--- config.mk ---
export PLATFORM = ihp-sg13g2
export DESIGN_NAME = iic_reg_seq
export DESIGN_NICKNAME = d
export VERILOG_FILES = /design/src/rtl/iic_reg_seq.sv
export SDC_FILE = /design/constraint.sdc
export NUM_CORES = 1
export LEC_CHECK = 0
export BUFFER_PORTS_ARGS = -buffer_cell sg13g2_buf_2
export CORE_MARGIN = 30
export CORE_UTILIZATION = 40
export CTS_CLUSTER_SIZE = 8
export DETAILED_ROUTE_END_ITERATION = 10
export GPL_TIMING_DRIVEN = 0
export PLACE_DENSITY = 0.63
export SYNTH_ARGS = -nofsm -noshare
export SYNTH_HDL_FRONTEND = slang
export SYNTH_SLANG_ARGS = --single-unit
--- constraint.sdc ---
create_clock -name i_SysClock -period 1.4 [get_ports i_SysClock]
set_input_delay 0.28 -clock i_SysClock [delete_from_list [all_inputs] [get_ports i_SysClock]]
set_output_delay 0.28 -clock i_SysClock [all_outputs]
set_load 0.005 [all_outputs]
--- src/rtl/iic_reg_seq.sv ---
// rtl/iic_reg_seq.sv - register read/write sequencer driving the iic_mst command port
module iic_reg_seq #(
    parameter int DEV_NACK_RETRY = 2
) (
    input  logic       i_SysClock,
    input  logic       i_ResetN,
    input  logic       i_ReqValid,
    output logic       o_ReqReady,
    input  logic       i_ReqRead,
    input  logic [6:0] i_DevAddr,
    input  logic [7:0] i_RegAddr,
    input  logic [7:0] i_WrData,
    input  logic [3:0] i_RdLen,
    output logic       o_RdValid,
    output logic [7:0] o_RdData,
    output logic       o_RespValid,
    output logic [1:0] o_RespErr,
    output logic       o_MstCmdValid,
    output logic [3:0] o_MstCmd,
    output logic [7:0] o_MstTxByte,
    output logic       o_MstSetAck,
    input  logic       i_MstDone,
    input  logic       i_MstGetAck,
    input  logic [7:0] i_MstRxByte
);
    localparam logic [3:0] CMD_START    = 4'd1;
    localparam logic [3:0] CMD_WRDATA   = 4'd2;
    localparam logic [3:0] CMD_RDDATA   = 4'd3;
    localparam logic [3:0] CMD_STOP     = 4'd4;
    localparam logic [3:0] CMD_PRESTART = 4'd5;
    localparam logic [3:0] RETRY_MAX    = 4'(DEV_NACK_RETRY);

    typedef enum logic [3:0] {
        S_IDLE, S_START, S_DEVW, S_REG, S_WDATA, S_PRESTART,
        S_RSTART, S_DEVR, S_RDATA, S_STOP, S_RESP
    } state_t;

    state_t     state;
    logic       waiting;
    logic       rd_req;
    logic [6:0] dev_addr;
    logic [7:0] reg_addr;
    logic [7:0] wr_data;
    logic [3:0] rd_len;
    logic [3:0] byte_cnt;
    logic [3:0] retry_cnt;
    logic       retrying;
    logic [1:0] err_code;
    logic [3:0] issue_cmd;
    logic [7:0] issue_tx;

    assign o_ReqReady = (state == S_IDLE);

    always_comb begin
        issue_cmd = 4'd0;
        issue_tx  = 8'h00;
        case (state)
            S_START, S_RSTART: issue_cmd = CMD_START;
            S_DEVW:     begin issue_cmd = CMD_WRDATA; issue_tx = {dev_addr, 1'b0}; end
            S_REG:      begin issue_cmd = CMD_WRDATA; issue_tx = reg_addr; end
            S_WDATA:    begin issue_cmd = CMD_WRDATA; issue_tx = wr_data; end
            S_DEVR:     begin issue_cmd = CMD_WRDATA; issue_tx = {dev_addr, 1'b1}; end
            S_PRESTART: issue_cmd = CMD_PRESTART;
            S_RDATA:    issue_cmd = CMD_RDDATA;
            S_STOP:     issue_cmd = CMD_STOP;
            default:    ;
        endcase
    end

    always_ff @(posedge i_SysClock or negedge i_ResetN) begin
        if (!i_ResetN) begin
            state         <= S_IDLE;
            waiting       <= 1'b0;
            rd_req        <= 1'b0;
            dev_addr      <= 7'd0;
            reg_addr      <= 8'd0;
            wr_data       <= 8'd0;
            rd_len        <= 4'd0;
            byte_cnt      <= 4'd0;
            retry_cnt     <= 4'd0;
            retrying      <= 1'b0;
            err_code      <= 2'd0;
            o_RdValid     <= 1'b0;
            o_RdData      <= 8'd0;
            o_RespValid   <= 1'b0;
            o_RespErr     <= 2'd0;
            o_MstCmdValid <= 1'b0;
            o_MstCmd      <= 4'd0;
            o_MstTxByte   <= 8'd0;
            o_MstSetAck   <= 1'b0;
        end else begin
            o_MstCmdValid <= 1'b0;
            o_RdValid     <= 1'b0;
            o_RespValid   <= 1'b0;
            case (state)
                S_IDLE: begin
                    if (i_ReqValid) begin
                        rd_req    <= i_ReqRead;
                        dev_addr  <= i_DevAddr;
                        reg_addr  <= i_RegAddr;
                        wr_data   <= i_WrData;
                        rd_len    <= i_RdLen;
                        byte_cnt  <= 4'd0;
                        retry_cnt <= 4'd0;
                        retrying  <= 1'b0;
                        err_code  <= 2'd0;
                        state     <= S_START;
                        // Issue START straight from the accept cycle when the master is free
                        if (i_MstDone) begin
                            o_MstCmdValid <= 1'b1;
                            o_MstCmd      <= CMD_START;
                            o_MstTxByte   <= 8'h00;
                            o_MstSetAck   <= 1'b0;
                            waiting       <= 1'b1;
                        end else begin
                            waiting <= 1'b0;
                        end
                    end
                end
                S_RESP: state <= S_IDLE;
                default: begin
                    if (!waiting) begin
                        if (i_MstDone) begin
                            o_MstCmdValid <= 1'b1;
                            o_MstCmd      <= issue_cmd;
                            o_MstTxByte   <= issue_tx;
                            o_MstSetAck   <= (state == S_RDATA) && (byte_cnt == rd_len);
                            waiting       <= 1'b1;
                        end
                    end else if (i_MstDone && !o_MstCmdValid) begin
                        // Done is still high while the master samples our strobe, hence the guard
                        waiting <= 1'b0;
                        case (state)
                            S_START:    state <= S_DEVW;
                            S_PRESTART: state <= S_RSTART;
                            S_RSTART:   state <= S_DEVR;
                            S_DEVW, S_DEVR: begin
                                if (i_MstGetAck) begin
                                    if (retry_cnt < RETRY_MAX) begin
                                        retry_cnt <= retry_cnt + 4'd1;
                                        retrying  <= 1'b1;
                                    end else begin
                                        err_code <= 2'd1;
                                    end
                                    state <= S_STOP;
                                end else begin
                                    state <= (state == S_DEVW) ? S_REG : S_RDATA;
                                end
                            end
                            S_REG: begin
                                if (i_MstGetAck) begin
                                    err_code <= 2'd2;
                                    state    <= S_STOP;
                                end else begin
                                    state <= rd_req ? S_PRESTART : S_WDATA;
                                end
                            end
                            S_WDATA: begin
                                if (i_MstGetAck) err_code <= 2'd3;
                                state <= S_STOP;
                            end
                            S_RDATA: begin
                                o_RdValid <= 1'b1;
                                o_RdData  <= i_MstRxByte;
                                if (byte_cnt == rd_len) begin
                                    state <= S_STOP;
                                end else begin
                                    byte_cnt <= byte_cnt + 4'd1;
                                end
                            end
                            S_STOP: begin
                                if (retrying) begin
                                    retrying <= 1'b0;
                                    byte_cnt <= 4'd0;
                                    state    <= S_START;
                                end else begin
                                    o_RespValid <= 1'b1;
                                    o_RespErr   <= err_code;
                                    state       <= S_RESP;
                                end
                            end
                            default: state <= S_IDLE;
                        endcase
                    end
                end
            endcase
        end
    end
endmodule

==> results.sh <==
export IMPL_clk_path_buf_depth=2
export IMPL_setup_viol_count_final=0
export IMPL_postLayoutCoreUtil_pct=50.1
export IMPL_antenna_cells=0
export IMPL_synth_area_mm2=0.00590
export IMPL_wl_metal4_um=417
export IMPL_antenna_found_initial=0
export IMPL_cts_buffers=17
export IMPL_gp_congestion=0.524
export IMPL_synthDistinctLibCells=32
export IMPL_synth_cells=294
export IMPL_wl_per_cell_um=30.7
export IMPL_max_cap_violations=0
export IMPL_mappedNetlistNets=335
export IMPL_yosysSeqAreaShare_pct=57.3
export IMPL_drive_gt1_share_pct=27.4
export IMPL_synthToLayoutAreaGrowth_pct=24.3
export IMPL_synth_area_top_cells="dfrbpq_1, mux2_1, a21oi_1"
export IMPL_cp_start_kind="flip-flop"
export IMPL_io_buffers=66
export IMPL_drt_iter0_markers=125
export IMPL_drv_fanout=1
export IMPL_cp_arrival_ns=1.56
export IMPL_status="finished, violations left"
export IMPL_ioPinCount=68
export IMPL_cp_end_kind="flip-flop"
export IMPL_n_fill_cell=829
export IMPL_dr_total_vias=2570
export IMPL_postRouteAntennaNets=0
export IMPL_cp_max_fo=8
export IMPL_insertion_delay_ns=0.33
export IMPL_multiInputGateArea_mm2=0.00231
export IMPL_avgSynthCellArea_um2=20.1
export IMPL_wl_metal2_mm=6.20
export IMPL_fp_dieArea_mm2=0.0329
export IMPL_track_usage_pct=5.26
export IMPL_dr_wl_metal3_mm=6.23
export IMPL_die_w_um=181
export IMPL_violations="max-fanout violations"
export IMPL_layout_setup_ws_ns=0.0543
export IMPL_drv_slew=0
export IMPL_maxSlewHeadroom_pct=90.3
export IMPL_core_mm2=0.0146
export IMPL_num_nets_final=451
export IMPL_clk_pin_slew_worst_paths_ns=0.04
export IMPL_synth_ff_type="dfrbpq_1"
export IMPL_stdcell_count=419
export IMPL_max_freq_mhz=743
export IMPL_hold_viol_final=0
export IMPL_cts_sinks=69
export IMPL_worst_setup_path_type="flip-flop to flip-flop"
export IMPL_ys_warn_count=1
export IMPL_totalWireLength_mm=12.8
export IMPL_dpl_hpwl_mm=9.86
export IMPL_ir_worst_vdd_uv=14900
export IMPL_final_seq_area_mm2=0.00338
export IMPL_min_period_ns=1.35
export IMPL_grt_max_degree=17
export IMPL_synth_seq_cells=69
export IMPL_rows=32
export IMPL_synth_top_cell_area_share_pct=57.3
export IMPL_worstMarginPinSlew_ns=0.243
export IMPL_rsz0062_at_grt="true"
export IMPL_start_util_pct=40.3
export IMPL_grt_pass1_wl_mm=19.3
export IMPL_power_leakage_nw=502
export IMPL_cts_htree_levels=4
export IMPL_route_detailed_drc=0
export IMPL_root_buffer="buf_4"
export IMPL_grt_pass1_vias=2735
export IMPL_gr_total_overflow=0
export IMPL_dp_slack_ns=-0.250
export IMPL_drt_pass1_iter_count=4
export IMPL_yosys_area_top_type="dfrbpq_1"
export IMPL_viasPerCell=6.13
export IMPL_cts_tree="done"
export IMPL_timing_final_crit_share_pct=96.1
export IMPL_required_ns=1.62
export IMPL_min_path_type="input pin to flip-flop"
export IMPL_fin_skew_ns=0.00491
export IMPL_p_per_area_mw_per_mm2=1070
export IMPL_dp_cells=384
export IMPL_tapCellCount=0
export IMPL_die_h_um=181
cell families after synthesis:
logic type	synth area share, %
AND/OR/NAND/NOR	11.8
other	0.123
flip-flops	57.3
buffers and inverters	4.06
multiplexers	13.8
AO/OA/AOI/OAI	11.3
XOR/XNOR	1.48
per-stage QoR:
step / TNS [ns] / total power, mW / hold WS, ns / instance area (um2)
2_1_floorplan: 0 / 5.47 / 0.255 / 5900
3_5_place_dp: -6.74 / 6.21 / 0.268 / 6670
6_report: 0 / 7.84 / 0.136 / 7330
5_1_grt: -0.0246 / 8.22 / 0.105 / 7330
3_3_place_gp: -0.470 / 6.09 / 0.268 / 6500
4_1_cts: -0.00851 / 7.76 / 0.123 / 7210
area by class of cell:
cell class                      instances  area share, %
Clock inverter                         11          0.817
Multi-Input combinational cell        193           31.5
Buffer                                 15           2.10
Clock buffer                           17           5.35
Timing Repair Buffer                   99           12.7
Inverter                               14           1.24
Tie cell                                1         0.0990
Sequential cell                        69           46.1
sequential cells by signal, indices dropped and copies added, names as in the netlist, 7 cells and up:
register / flops
o_MstTxByte: 8
dev_addr: 7
reg_addr: 8
wr_data: 8
o_RdData: 8
per-layer routing:
layer   GRT usage (%)  part of all wire [%]
Metal5              0                     0
Metal4              0                   3.2
Metal3           9.20                    48
Metal2           12.1                    48
worst paths after layout:
check | slack, ns | to | depth (start not counted) | from
max in group asynchronous | 0.76 | o_MstTxByte[5]$_DFFE_PN0P_ | 3 | i_ResetN
max | 0.05 | retry_cnt[1]$_DFFE_PN0P_ | 8 | state[2]$_DFFE_PN0P_
min reg2reg | 0.28 | retry_cnt[3]$_DFFE_PN0P_ | 1 | retry_cnt[3]$_DFFE_PN0P_
min | 0.14 | rd_req$_DFFE_PN0P_ | 2 | i_ReqRead
max reg2reg | 0.05 | retry_cnt[1]$_DFFE_PN0P_ | 8 | state[2]$_DFFE_PN0P_
min in group asynchronous | 0.33 | o_RdData[6]$_DFFE_PN0P_ | 2 | i_ResetN
Yosys cell counts (2+ instances only):
cell type and instances:
a21o_1 16, a21oi_1 23, a221oi_1 2, a22oi_1 11, and2_1 6, buf_1 9
buf_2 5, buf_4 2, dfrbpq_1 69, inv_1 14, mux2_1 45, nand2_1 22
nand2b_1 4, nand3_1 8, nor2_1 11, nor2b_1 6, nor3_1 4, nor4_1 3
o21ai_1 12, or2_1 6, xor2_1 5
power by group:
part / total [mW] / internal, mW / switching [mW]
sequential: 4.09 / 3.78 / 0.312
combinational: 2.31 / 1.21 / 1.09
clock: 1.44 / 0.884 / 0.557
total: 7.84 / 5.87 / 1.96
worst max-delay path: stages, from the launching register on:
cell and delay [ns]:
dfrbpq_1 0.17, buf_2 0.11, or2_1 0.16, a21oi_1 0.12, buf_2 0.13, buf_4 0.13, nand4_1 0.15, a21oi_2 0.14
a21o_1 0.13
placed cells by master (no fill, tap or decap), types with 5 or more instances in the layout:
cell type,synthesis,routed
a22oi_1,11,11
buf_2,5,78
and2_1,6,6
inv_1,14,23
nand2_1,22,22
or2_1,6,6
nand3_1,8,8
o21ai_1,12,12
mux2_1,45,45
buf_1,9,27
dfrbpq_1,69,68
xor2_1,5,5
a21oi_1,23,22
nor2_1,11,11
nor2b_1,6,5
buf_8,1,22
a21o_1,16,16
repair_timing:
action | 4_1_cts | 5_1_grt
pin swaps | 1 | 2
resized for setup | 15 | 16
setup buffers | 5 | 4
endpoints found under the setup margin | 52 | 52
hold buffers | 0 | 0
Note: power is estimated with default switching activity, not from simulation.
